==> config.mk <==
export PLATFORM = ihp-sg13g2
export DESIGN_NAME = secuenciador_alu
export DESIGN_NICKNAME = d
export VERILOG_FILES = /design/src/rtl/secuenciador_alu.sv
export SDC_FILE = /design/constraint.sdc
export NUM_CORES = 1
export LEC_CHECK = 0
export ABC_CLOCK_PERIOD_IN_PS = 1200
export BUFFER_PORTS_ARGS = -buffer_cell sg13g2_buf_2
export CELL_PAD_IN_SITES_DETAIL_PLACEMENT = 1
export CELL_PAD_IN_SITES_GLOBAL_PLACEMENT = 2
export CORE_MARGIN = 24
export CORE_UTILIZATION = 35
export CTS_CLUSTER_DIAMETER = 40
export CTS_CLUSTER_SIZE = 6
export DETAILED_ROUTE_END_ITERATION = 6
export PLACE_DENSITY = 0.89
export SKIP_CTS_REPAIR_TIMING = 1
export SYNTH_ARGS = -nofsm -noshare
export SYNTH_HDL_FRONTEND = slang
export SYNTH_SLANG_ARGS = --single-unit
export TNS_END_PERCENT = 50
==> constraint.sdc <==
create_clock -name clk -period 1.2 [get_ports clk]
set_input_delay 0.12 -clock clk [delete_from_list [all_inputs] [get_ports clk]]
set_output_delay 0.12 -clock clk [all_outputs]
set_load 0.05 [all_outputs]
==> src/rtl/secuenciador_alu.sv <==
// rtl/secuenciador_alu.sv - command sequencer driving an 8-bit ALU for 8/16-bit operations
module secuenciador_alu (
  input  logic        clk,
  input  logic        rst,
  input  logic        cmd_valid,
  output logic        cmd_ready,
  input  logic [2:0]  cmd_op,
  input  logic        cmd_ancho,
  input  logic [15:0] cmd_a,
  input  logic [15:0] cmd_b,
  output logic [7:0]  alu_a,
  output logic [7:0]  alu_b,
  output logic [2:0]  alu_op,
  output logic        alu_cin,
  input  logic [7:0]  alu_resultado,
  input  logic [3:0]  alu_banderas,
  output logic        res_valid,
  input  logic        res_ready,
  output logic [15:0] res_dato,
  output logic [3:0]  res_banderas,
  output logic        ocupado
);

  typedef enum logic [1:0] {IDLE, BAJO, ALTO, HECHO} estado_t;

  // Flag nibble bit positions
  localparam int FN = 3;
  localparam int FZ = 2;
  localparam int FC = 1;
  localparam int FV = 0;

  estado_t     estado_q, estado_d;
  logic [15:0] a_q, a_d;
  logic [15:0] b_q, b_d;
  logic [2:0]  op_q, op_d;
  logic        ancho_q, ancho_d;
  logic [7:0]  dato_bajo_q, dato_bajo_d;
  logic [3:0]  flags_bajo_q, flags_bajo_d;
  logic [15:0] res_dato_q, res_dato_d;
  logic [3:0]  res_banderas_q, res_banderas_d;

  logic es_aritmetica;
  assign es_aritmetica = (op_q == 3'b000) || (op_q == 3'b001);

  // Next-state, datapath capture and ALU drive; ALU inputs stay zero outside the two passes
  always_comb begin
    estado_d       = estado_q;
    a_d            = a_q;
    b_d            = b_q;
    op_d           = op_q;
    ancho_d        = ancho_q;
    dato_bajo_d    = dato_bajo_q;
    flags_bajo_d   = flags_bajo_q;
    res_dato_d     = res_dato_q;
    res_banderas_d = res_banderas_q;
    alu_a          = 8'h00;
    alu_b          = 8'h00;
    alu_op         = 3'b000;
    alu_cin        = 1'b0;
    cmd_ready      = 1'b0;
    res_valid      = 1'b0;
    ocupado        = 1'b1;

    case (estado_q)
      IDLE: begin
        cmd_ready = 1'b1;
        ocupado   = 1'b0;
        if (cmd_valid) begin
          a_d      = cmd_a;
          b_d      = cmd_b;
          op_d     = cmd_op;
          ancho_d  = cmd_ancho;
          estado_d = BAJO;
        end
      end
      BAJO: begin
        alu_a        = a_q[7:0];
        alu_b        = b_q[7:0];
        alu_op       = op_q;
        alu_cin      = (op_q == 3'b001);
        dato_bajo_d  = alu_resultado;
        flags_bajo_d = alu_banderas;
        if (ancho_q) begin
          estado_d = ALTO;
        end else begin
          res_dato_d     = {8'h00, alu_resultado};
          res_banderas_d = alu_banderas;
          estado_d       = HECHO;
        end
      end
      ALTO: begin
        alu_a      = a_q[15:8];
        alu_b      = b_q[15:8];
        alu_op     = op_q;
        alu_cin    = es_aritmetica & flags_bajo_q[FC];
        res_dato_d = {alu_resultado, dato_bajo_q};
        // Zero only when both bytes are zero; sign, carry and overflow belong to the top byte
        res_banderas_d[FN] = alu_banderas[FN];
        res_banderas_d[FZ] = alu_banderas[FZ] & flags_bajo_q[FZ];
        res_banderas_d[FC] = alu_banderas[FC];
        res_banderas_d[FV] = alu_banderas[FV];
        estado_d = HECHO;
      end
      HECHO: begin
        res_valid = 1'b1;
        if (res_ready) begin
          estado_d = IDLE;
        end
      end
      default: begin
        estado_d = IDLE;
      end
    endcase
  end

  // State and datapath registers; reset drops any in-flight command
  always_ff @(posedge clk) begin
    if (rst) begin
      estado_q       <= IDLE;
      a_q            <= 16'h0000;
      b_q            <= 16'h0000;
      op_q           <= 3'b000;
      ancho_q        <= 1'b0;
      dato_bajo_q    <= 8'h00;
      flags_bajo_q   <= 4'h0;
      res_dato_q     <= 16'h0000;
      res_banderas_q <= 4'h0;
    end else begin
      estado_q       <= estado_d;
      a_q            <= a_d;
      b_q            <= b_d;
      op_q           <= op_d;
      ancho_q        <= ancho_d;
      dato_bajo_q    <= dato_bajo_d;
      flags_bajo_q   <= flags_bajo_d;
      res_dato_q     <= res_dato_d;
      res_banderas_q <= res_banderas_d;
    end
  end

  assign res_dato     = res_dato_q;
  assign res_banderas = res_banderas_q;

endmodule
==> run_results.csv, run 1 <==
group,metric,value,unit
outcome,status,"complete, but fails checks",
outcome,violations,"max-fanout violations, negative setup slack",
worst_setup_path,start_kind,"flip-flop",
worst_setup_path,worstPathRequired,1.08,ns
sta,relSlewSlack,92.5,%
sta,min_period,1.31,ns
global_route,grt-ovfl-total,0,
routing,ant_nets,0,
sta,fanout_violations,1,
placement,port_buffers,94,
yosys,synthSimpleGateAreaFrac,23.2,%
final_layout,layout_common_cells,"98 x buf_2, 71 x nand2_1, 68 x tiehi, 66 x dfrbpq_1, 50 x dlygate4sd3_1",
yosys,synthTopCellsByArea,"dfrbpq_1 53%, nand2_1 8.4%, a21oi_2 6.9%",
global_route,grt_max_degree,17,
cts,worstSkewPairLatency,0.33,ns
sta,period_share,109,%
worst_setup_path,endpoint_kind,"primary output",
cts,cts_tree,"done",
yosys,synth_seq_area_share,52.9,%
sta,drv_slew,0,
cts,numCtsBuffers,17,
yosys,synth_xor_xnor_area_share,0,%
final_layout,final_cell_area,9250,um^2
routing,wire_per_inst,24.9,um
yosys,synth-warning-count,1,
cts,cts.sink_count,68,
die,fp.dieH,182,um
yosys,synth_area_per_cell,17.5,um^2
placement,dp_hpwl,11800,um
cts,h-tree-depth,4,
final_layout,nNetsFinal,672,
yosys,synth_top_area_share,52.9,%
routing,drc_errors,0,
sta,skew,0.00342,ns
yosys,yosysTopAreaCell,"dfrbpq_1",
worst_setup_path,path_class,"flip-flop to primary output",
routing,drtIter0Drc,145,
cts,cts_root_buf,"buf_4",
die,initial_core_util,36.6,%
die,io_pins,95,
sta,tns,-0.999,ns
final_layout,regArea,3330,um^2
final_layout,area_delta_synth_final,47.0,%
sta,setup_viol,18,
global_route,grt_use_total,6.00,%
power_and_ir_drop,p_leak,507,nW
power_and_ir_drop,ir_drop,7.51,mV
yosys,synthFlopType,"dfrbpq_1",
power_and_ir_drop,power.density,650,nW/um^2
final_layout,layout_commonest_cell,"buf_2",
job,maxCapViolCount,0,
global_route,antenna_found_initial,0,
sta,worst_pin_slew,0.188,ns
final_layout,multiInputGateArea,2420,um^2
die,dieArea,33200,um^2
routing,drt_pass1_iterations,4,
sta,hold_viol,0,
global_route,grt_pass1_wl,22500,um
worst_setup_path,crit_arrival,1.19,ns
sta,setup_slack,-0.108,ns
final_layout,diodes,0,
placement,routabilityCongestion,0.547,
placement,placed_area,7620,um^2
power_and_ir_drop,p_total,6.01,mW
yosys,ys_seq_elements,68,
final_layout,post-route-util,53.7,%
global_route,grt_pass1_vias,3319,
yosys,syn_area,6290,um^2
yosys,synth_cell_types,26,
sta,max_freq,765,MHz
yosys,synth_comb_area_leader,"simple AND/OR/NAND/NOR gates",
worst_setup_path,reg2regPathDepth,8,
final_layout,drive_gt1_share,35.2,%
yosys,syn_inst,359,
routing,vias,3132,
yosys,synth_compound_area_share,15.0,%
routing,viasPerCell,4.97,
yosys,muxShareOfSynthArea,0,%
hold_path,hp-class,"input pin to flip-flop",
sta,rsz0062_at_grt,"true",
die,core,17200,um^2
die,n_tap_cell,0,
final_layout,num-fill-cells,1162,
hold_path,min_path_cells,3,
worst_setup_path,cp_max_fo,8,
cts,clkTransAtPathRegs,0.03,ns
routing,routed_wl,15700,um
die,std_cell_rows,34,
die,die_w,182,um
cts,clockBufferDepth,2,
-- metal layers --
layer	track usage, %	vias to the layer above	wire length [um]
Metal5	0	-	0
Metal4	0	0	179
Metal3	9.07	25	6220
Metal2	15.7	1400	9290
Metal1	-	1707	-
-- through the flow --
| stage | std cells | setup WS (ns) | hold slack (ns) |
|---|---|---|---|
| 6_report | 630 | -0.108 | 0.0558 |
| 5_1_grt | 630 | -0.215 | 0.0404 |
| 4_1_cts | 569 | -0.292 | -0.0580 |
| 3_5_place_dp | 540 | 0.0728 | 0.290 |
| 3_3_place_gp | 540 | 0.108 | 0.284 |
| 2_1_floorplan | 426 | 0.174 | 0.219 |
-- registers in the layout, summed over array words and instances (netlist names) --
| signal | flops |
|---|---|
| dato_bajo_q | 8 |
| a_q | 16 |
| estado_q | 2 |
| op_q | 3 |
| res_banderas | 4 |
| res_dato | 16 |
| flags_bajo_q | 2 |
| ancho_q | 1 |
| b_q | 16 |
-- cell usage after synthesis, types with 6 or more instances --
library cell,number
a21oi_1,29
a21oi_2,30
a22oi_1,17
and2_1,6
buf_1,9
buf_4,7
dfrbpq_1,68
inv_1,18
nand2_1,73
nand2_2,30
nand3_1,12
nor2_1,17
nor3_1,9
nor4_2,6
-- worst max-delay path, cell delays in order, from the launching register on --
cell	delay, ns
dfrbpq_2	0.23
nor2b_2	0.17
buf_8	0.10
a22oi_1	0.10
nor3_2	0.14
buf_8	0.12
-- cell type report --
cell class	instances	share of cell area, %
repair buffers	203	26.4
inverters	18	1.06
clock inverters	12	0.706
multi-input cells	244	26.2
tie cells	68	5.34
flip-flops and latches	68	36.1
clock buffers	17	4.24
-- where the power goes --
group          internal, mW  total [mW]  switching [mW]
clock                  1.03        1.70           0.663
combinational         0.421       0.982           0.561
sequential             3.27        3.33          0.0586
total                  4.73        6.01            1.28
-- kinds of logic after synthesis --
logic type             after synthesis
buffers and inverters               46
other                                1
AOI/OAI and AO/OA                   82
DFF                                 68
and+or+nand+nor                    162
-- worst paths after layout --
check / from / end / slack, ns
worst max-delay path: estado_q[0] / alu_cin / -0.11
worst min-delay path: cmd_valid / estado_q[0] / 0.06
worst max register to register: estado_q[1] / b_q[9] / 0.04
worst min register to register: res_banderas[3] / res_banderas[3] / 0.30
Power figures use the tool's default switching activity.
==> run 2, diff against run 1 <==
- ABC_CLOCK_PERIOD_IN_PS: 1200 -> 1300
- CORE_UTILIZATION: 35 -> 36
- CTS_BUF_LIST: not set -> sg13g2_buf_8
- PLACE_DENSITY: 0.89 -> 0.87
- clock period: 1.2 -> 1.3 ns (I/O delays scaled with it)
==> run 2 against run 1 <==
  * The run ends with max-fanout violations unresolved
  * Flip-flop and latch count unchanged
  * Core utilization fell by 5.3 points
  * Worst hold slack better by 0.015 ns
  * Clock skew is 0.00068 ns higher
  * Global-route usage hardly changed
  * Clock power decreased by 7%
  * Register-to-register slack improved by 0.09 ns
  * Clock-buffer cell count stayed put
  * Via count shrank 6.6%
  * Routed wire length fell by 9.7%
  * Combinational power is 23% lower
  * Highest routed layer unchanged
==> run_results.csv, run 2 (synthesis results as in run 1) <==
group,metric,value,unit
outcome,status,"complete, but fails checks",
outcome,violations,"max-fanout violations",
global_route,grt_use_total,6.01,%
die,fp.dieH,180,um
global_route,busiest_layer,"Metal2",
cts,clockBufferDepth,2,
global_route,grt_use_metal3,8.95,%
worst_setup_path,crit_arrival,1.05,ns
final_layout,diodes,0,
placement,dp_hpwl,11600,um
power_and_ir_drop,p_leak,537,nW
power_and_ir_drop,power.density,659,nW/um^2
worst_setup_path,timing.rr.end,"res_dato[7]",
worst_setup_path,r2r_slack,0.13,ns
placement,place_ws,0.0888,ns
cts,cts_root_buf,"buf_8",
worst_setup_path,endpoint_kind,"primary output",
final_layout,multiInputGateArea,2410,um^2
sta,rsz0062_at_grt,"false",
worst_setup_path,path_class,"flip-flop to primary output",
sta,hold-worst-slack,0.0704,ns
placement,routabilityCongestion,0.530,
die,initial_core_util,37.1,%
global_route,grt-ovfl-total,0,
sta,drv_slew,0,
final_layout,area_delta_synth_final,30.5,%
worst_setup_path,cpLargestDelayFamily,"buffers and inverters",
cts,cts_tree,"done",
routing,ant_nets,0,
sta,min_period,1.18,ns
worst_setup_path,cp_max_fo,7,
power_and_ir_drop,pwr-share-clk,29.2,%
routing,vias,2924,
die,n_tap_cell,0,
worst_setup_path,worstPathRequired,1.17,ns
power_and_ir_drop,power_frac_comb,13.9,%
hold_path,hp-class,"input pin to flip-flop",
cts,cts.sink_count,68,
hold_path,min-delay-start,"cmd_a[12]",
cts,h-tree-depth,4,
sta,setup_viol,0,
sta,skew,0.00409,ns
worst_setup_path,r2r_start,"estado_q[0]",
worst_setup_path,crit_path_max_incr_delay,0.22,ns
sta,fanout_violations,1,
routing,drc_errors,0,
worst_setup_path,start_kind,"flip-flop",
global_route,use_metal2,15.5,%
power_and_ir_drop,swShare,21.1,%
routing,routed_wl,14200,um
job,maxCapViolCount,0,
die,io_pins,95,
routing,viasPerCell,5.10,
power_and_ir_drop,internal_power,4.27,mW
routing,wire_per_inst,24.7,um
hold_path,whs_endpoint,"a_q[12]",
cts,clkTransAtPathRegs,0.03,ns
global_route,grt_pass1_vias,3238,
placement,port_buffers,94,
sta,relSlewSlack,90.2,%
sta,max_freq,847,MHz
sta,hold_viol,0,
sta,tns,0,ns
global_route,grt_max_degree,17,
power_and_ir_drop,switchingPower,1.14,mW
sta,worst_pin_slew,0.247,ns
routing,drt_pass1_iterations,4,
sta,period_share,90.9,%
power_and_ir_drop,seqPwrFrac,56.9,%
cts,worstSkewPairLatency,0.23,ns
die,die_w,180,um
sta,setup_slack,0.119,ns
worst_setup_path,path_buf_inv,4,
final_layout,nNetsFinal,615,
worst_setup_path,slowest_stage,"dfrbpq_2",
worst_setup_path,reg2regPathDepth,8,
die,std_cell_rows,34,
worst_setup_path,crit_path_cell_trace,"nor2b_2 > buf_8 > buf_2 > a22oi_1 > inv_1 > buf_4",
global_route,use_metal4,0.324,%
die,dieArea,32500,um^2
power_and_ir_drop,ir_drop,10.1,mV
final_layout,num-fill-cells,1194,
final_layout,layout_commonest_cell,"buf_2",
global_route,antenna_found_initial,0,
hold_path,min_path_cells,3,
routing,drtIter0Drc,87,
final_layout,drive_gt1_share,36.0,%
cts,numCtsBuffers,17,
final_layout,layout_common_cells,"94 x buf_2, 73 x nand2_1, 68 x tiehi, 66 x dfrbpq_1, 32 x buf_1",
global_route,grt_pass1_wl,22200,um
die,core,17000,um^2
final_layout,regArea,3330,um^2
## run 2: cell types whose count changed in the layout (fill, tap and decap cells not counted), sizes merged
cell         delta
dlygate4sd3    -50
buf             -7
## run 2: final cells by class
class                      instances  area share [%]
inverter                          18            1.19
clock buffer                      17            4.88
timing repair buffer             146            17.2
sequential                        68            40.6
clock inverter                    12           0.795
multi-input combinational        244            29.4
tie                               68            6.01
## run 2: worst max-delay path by stage
stage | slack, ns | cells past startpoint | endpoint | start
after global placement | 0.15 | 5 | res_dato[7] | estado_q[0]
after CTS | -0.11 | 5 | alu_a[6] | estado_q[0]
after detailed placement | 0.09 | 5 | res_dato[7] | estado_q[0]
final | 0.12 | 6 | alu_a[7] | estado_q[1]
after global routing | 0.006 | 6 | alu_a[6] | estado_q[1]
after floorplan | 0.06 | 5 | alu_cin | estado_q[1]
## run 2: metal layers
metal | vias up | share of wire, % | routed length (um)
Metal5 | - | 0 | 0
Metal4 | 0 | 1.9 | 270
Metal3 | 23 | 42 | 5980
Metal2 | 1298 | 56 | 7910
Metal1 | 1603 | - | -
## run 2: worst register-to-register path: stages (launching register included)
cell and delay [ns]:
dfrbpq_2 0.23, nor2b_2 0.14, buf_8 0.09, buf_1 0.07, buf_1 0.08, nand2b_2 0.12, buf_2 0.16, nor2_1 0.10
nor4_2 0.06
## run 2: through the flow
step	util [%]	total power [mW]	cells	cell area, um^2
final	48.4	5.42	573	8220
after global routing	48.4	5.63	573	8220
after floorplan	-	3.63	426	6780
after detailed placement	44.7	3.83	539	7580
after global placement	44.7	3.82	539	7580
after CTS	47.4	5.44	568	8040
## run 2: power groups by stage
stage               clock network (mW)  logic, mW  registers (mW)
floorplan                            0      0.452            3.18
global placement                     0      0.717            3.10
detailed placement                   0      0.730            3.11
CTS                               1.63      0.732            3.08
global route                      1.71      0.829            3.09
finish                            1.58      0.753            3.08
==> run 3, diff against run 2 <==
- ABC_AREA: not set -> 1
- CORE_UTILIZATION: 36 -> 34
- PLACE_DENSITY: 0.87 -> 0.86
==> run 3 against run 2 <==
  * The run still ends with max-fanout violations unresolved
  * Worst hold slack improved by 0.020 ns
  * Global-route usage decreased by 0.12 points
  * Sequential share of layout area increased by 1.0 points
==> run_results.csv, run 3 <==
group,metric,value,unit
sta,worst_pin_slew,0.175,ns
routing,ant_nets,0,
global_route,grt_max_degree,17,
sta,setup_viol,0,
cts,worstSkewPairLatency,0.22,ns
placement,dp.cells,582,
global_route,grt_use_total,5.89,%
sta,fanout_violations,1,
yosys,synth_cell_types,18,
sta,skew,0.00267,ns
hold_path,hp-class,"input pin to flip-flop",
power_and_ir_drop,power.density,746,nW/um^2
global_route,grt-ovfl-total,0,
outcome,violations,"max-fanout violations",
final_layout,finalNonFillerCells,619,
worst_setup_path,endpoint_kind,"primary output",
yosys,synth_most_common_cell,"dfrbpq_1",
cts,cts.sink_count,68,
final_layout,drive_gt1_share,21.2,%
cts,clockBufferDepth,2,
die,std_cell_rows,34,
die,core,17300,um^2
worst_setup_path,timing.rr.end,"res_banderas[2]",
yosys,synthFlopType,"dfrbpq_1",
sta,hold-worst-slack,0.0907,ns
routing,drtIter0Drc,62,
outcome,status,"complete, but fails checks",
worst_setup_path,r2r_slack,0.21,ns
worst_setup_path,reg2regPathDepth,8,
cts,clkTransAtPathRegs,0.03,ns
power_and_ir_drop,ir_drop,7.00,mV
worst_setup_path,crit_path_max_incr_delay,0.21,ns
sta,period_share,92.9,%
sta,setup_slack,0.0919,ns
routing,drc_errors,0,
yosys,synth_top_area_share,54.1,%
yosys,yosysTopAreaCell,"dfrbpq_1",
sta,max_freq,828,MHz
cts,h-tree-depth,4,
routing,wl_metal2,7460,um
yosys,synth_seq_area_share,54.1,%
hold_path,whs_endpoint,"dato_bajo_q[6]",
worst_setup_path,r2r_start,"estado_q[0]",
placement,routabilityCongestion,0.509,
job,maxCapViolCount,0,
global_route,grt_pass1_vias,3301,
final_layout,final_cell_area,8010,um^2
die,dieArea,33300,um^2
yosys,synth_commonest_cells,"68 x dfrbpq_1, 63 x inv_1, 63 x nand2_1, 63 x o21ai_1, 58 x a21oi_1",
die,n_tap_cell,0,
die,die_w,183,um
routing,drt_pass1_iterations,4,
cts,cts_tree,"done",
worst_setup_path,worstPathRequired,1.17,ns
worst_setup_path,slowest_stage,"dfrbpq_2",
yosys,synth_area_per_cell,15.2,um^2
worst_setup_path,path_buf_inv,4,
worst_setup_path,path_class,"flip-flop to primary output",
routing,dr_wl_metal4,103,um
final_layout,diodes,0,
yosys,syn_inst,404,
yosys,syn_area,6150,um^2
final_layout,area_delta_synth_final,30.3,%
routing,wire_per_inst,22.8,um
cts,cts_root_buf,"buf_8",
worst_setup_path,crit_path_cell_trace,"inv_4 > nor2_2 > buf_2 > buf_8 > nand2_1 > o21ai_1 > buf_2",
final_layout,num-fill-cells,1260,
global_route,grt_pass1_wl,21900,um
cts,numCtsBuffers,17,
yosys,synthTopCellsByArea,"dfrbpq_1 54%, o21ai_1 9.3%, a21oi_1 8.6%",
final_layout,layout_commonest_cell,"buf_2",
sta,hold_viol,0,
hold_path,min_path_cells,3,
sta,min_period,1.21,ns
sta,relSlewSlack,93.0,%
worst_setup_path,cpLargestDelayFamily,"buffers and inverters",
worst_setup_path,start_kind,"flip-flop",
routing,metal3WireLength,6570,um
routing,vias,3049,
routing,routed.top_layer,"Metal4",
hold_path,min-delay-start,"alu_resultado[6]",
die,initial_core_util,35.6,%
placement,placed_area,7430,um^2
sta,tns,0,ns
worst_setup_path,crit_arrival,1.08,ns
placement,place_ws,0.172,ns
placement,dp_hpwl,11600,um
routing,viasPerCell,4.93,
global_route,antenna_found_initial,0,
die,fp.dieH,183,um
power_and_ir_drop,p_leak,559,nW
die,io_pins,95,
final_layout,nNetsFinal,661,
routing,routed_wl,14100,um
worst_setup_path,crit_top_cell,"buf_2",
final_layout,layout_common_cells,"98 x buf_2, 75 x inv_1, 68 x tiehi, 66 x dfrbpq_1",
yosys,ys_seq_elements,68,
yosys,synth-warning-count,1,
sta,drv_slew,0,
placement,port_buffers,94,
worst_setup_path,cp_max_fo,8,
-- run 3: layer usage --
layer   global-route usage [%]  vias to the layer above
Metal1                       -                     1698
Metal2                    14.0                     1333
Metal3                    9.95                       18
Metal4                       0                        0
Metal5                       0                        -
-- run 3: cell type report --
class                           instances  area, um^2  area share, %
Sequential cell                        68        3330           41.6
Multi-Input combinational cell        240        2020           25.3
Timing Repair Buffer                  148        1320           16.5
Tie cell                               68         494           6.16
Clock buffer                           17         401           5.00
Inverter                               66         372           4.64
Clock inverter                         12        65.3          0.815
-- run 3: how the worst max path moves through the flow --
stage	start	endpoint	slack (ns)	depth (start not counted)
3_5_place_dp	estado_q[0]	dato_bajo_q[7]	0.17	6
3_3_place_gp	estado_q[1]	alu_a[7]	0.18	4
5_1_grt	estado_q[0]	alu_b[7]	-0.005	7
4_1_cts	estado_q[0]	alu_b[7]	-0.07	6
6_report	estado_q[0]	alu_a[0]	0.09	7
2_1_floorplan	estado_q[1]	alu_a[1]	0.19	5
-- run 3: power by group --
group	switching (mW)	internal (mW)	total, mW
sequential	0.0808	3.20	3.28
combinational	0.759	0.360	1.12
clock	0.599	0.977	1.58
total	1.44	4.54	5.98
-- run 3: cells by family (layout without fill, tap and decap cells) --
family / count (synthesis) / count (layout) / synth area share, %
buf+inv: 95 / 243 / 12.8
simple gates: 117 / 117 / 14.7
compound gates: 123 / 123 / 18.3
flops: 68 / 68 / 54.1
other cells: 1 / 68 / 0.118
-- run 3: tightest hold or removal path, cell delays in order --
cell	delay (ns)
buf_2	0.07
inv_1	0.03
a21oi_1	0.05
-- run 3: metrics by stage --
step                total power, mW  utilization, %
floorplan                      4.11               -
global placement               4.37            43.0
detailed placement             4.40            43.0
CTS                            6.00            45.7
global route                   6.26            46.4
finish                         5.98            46.4
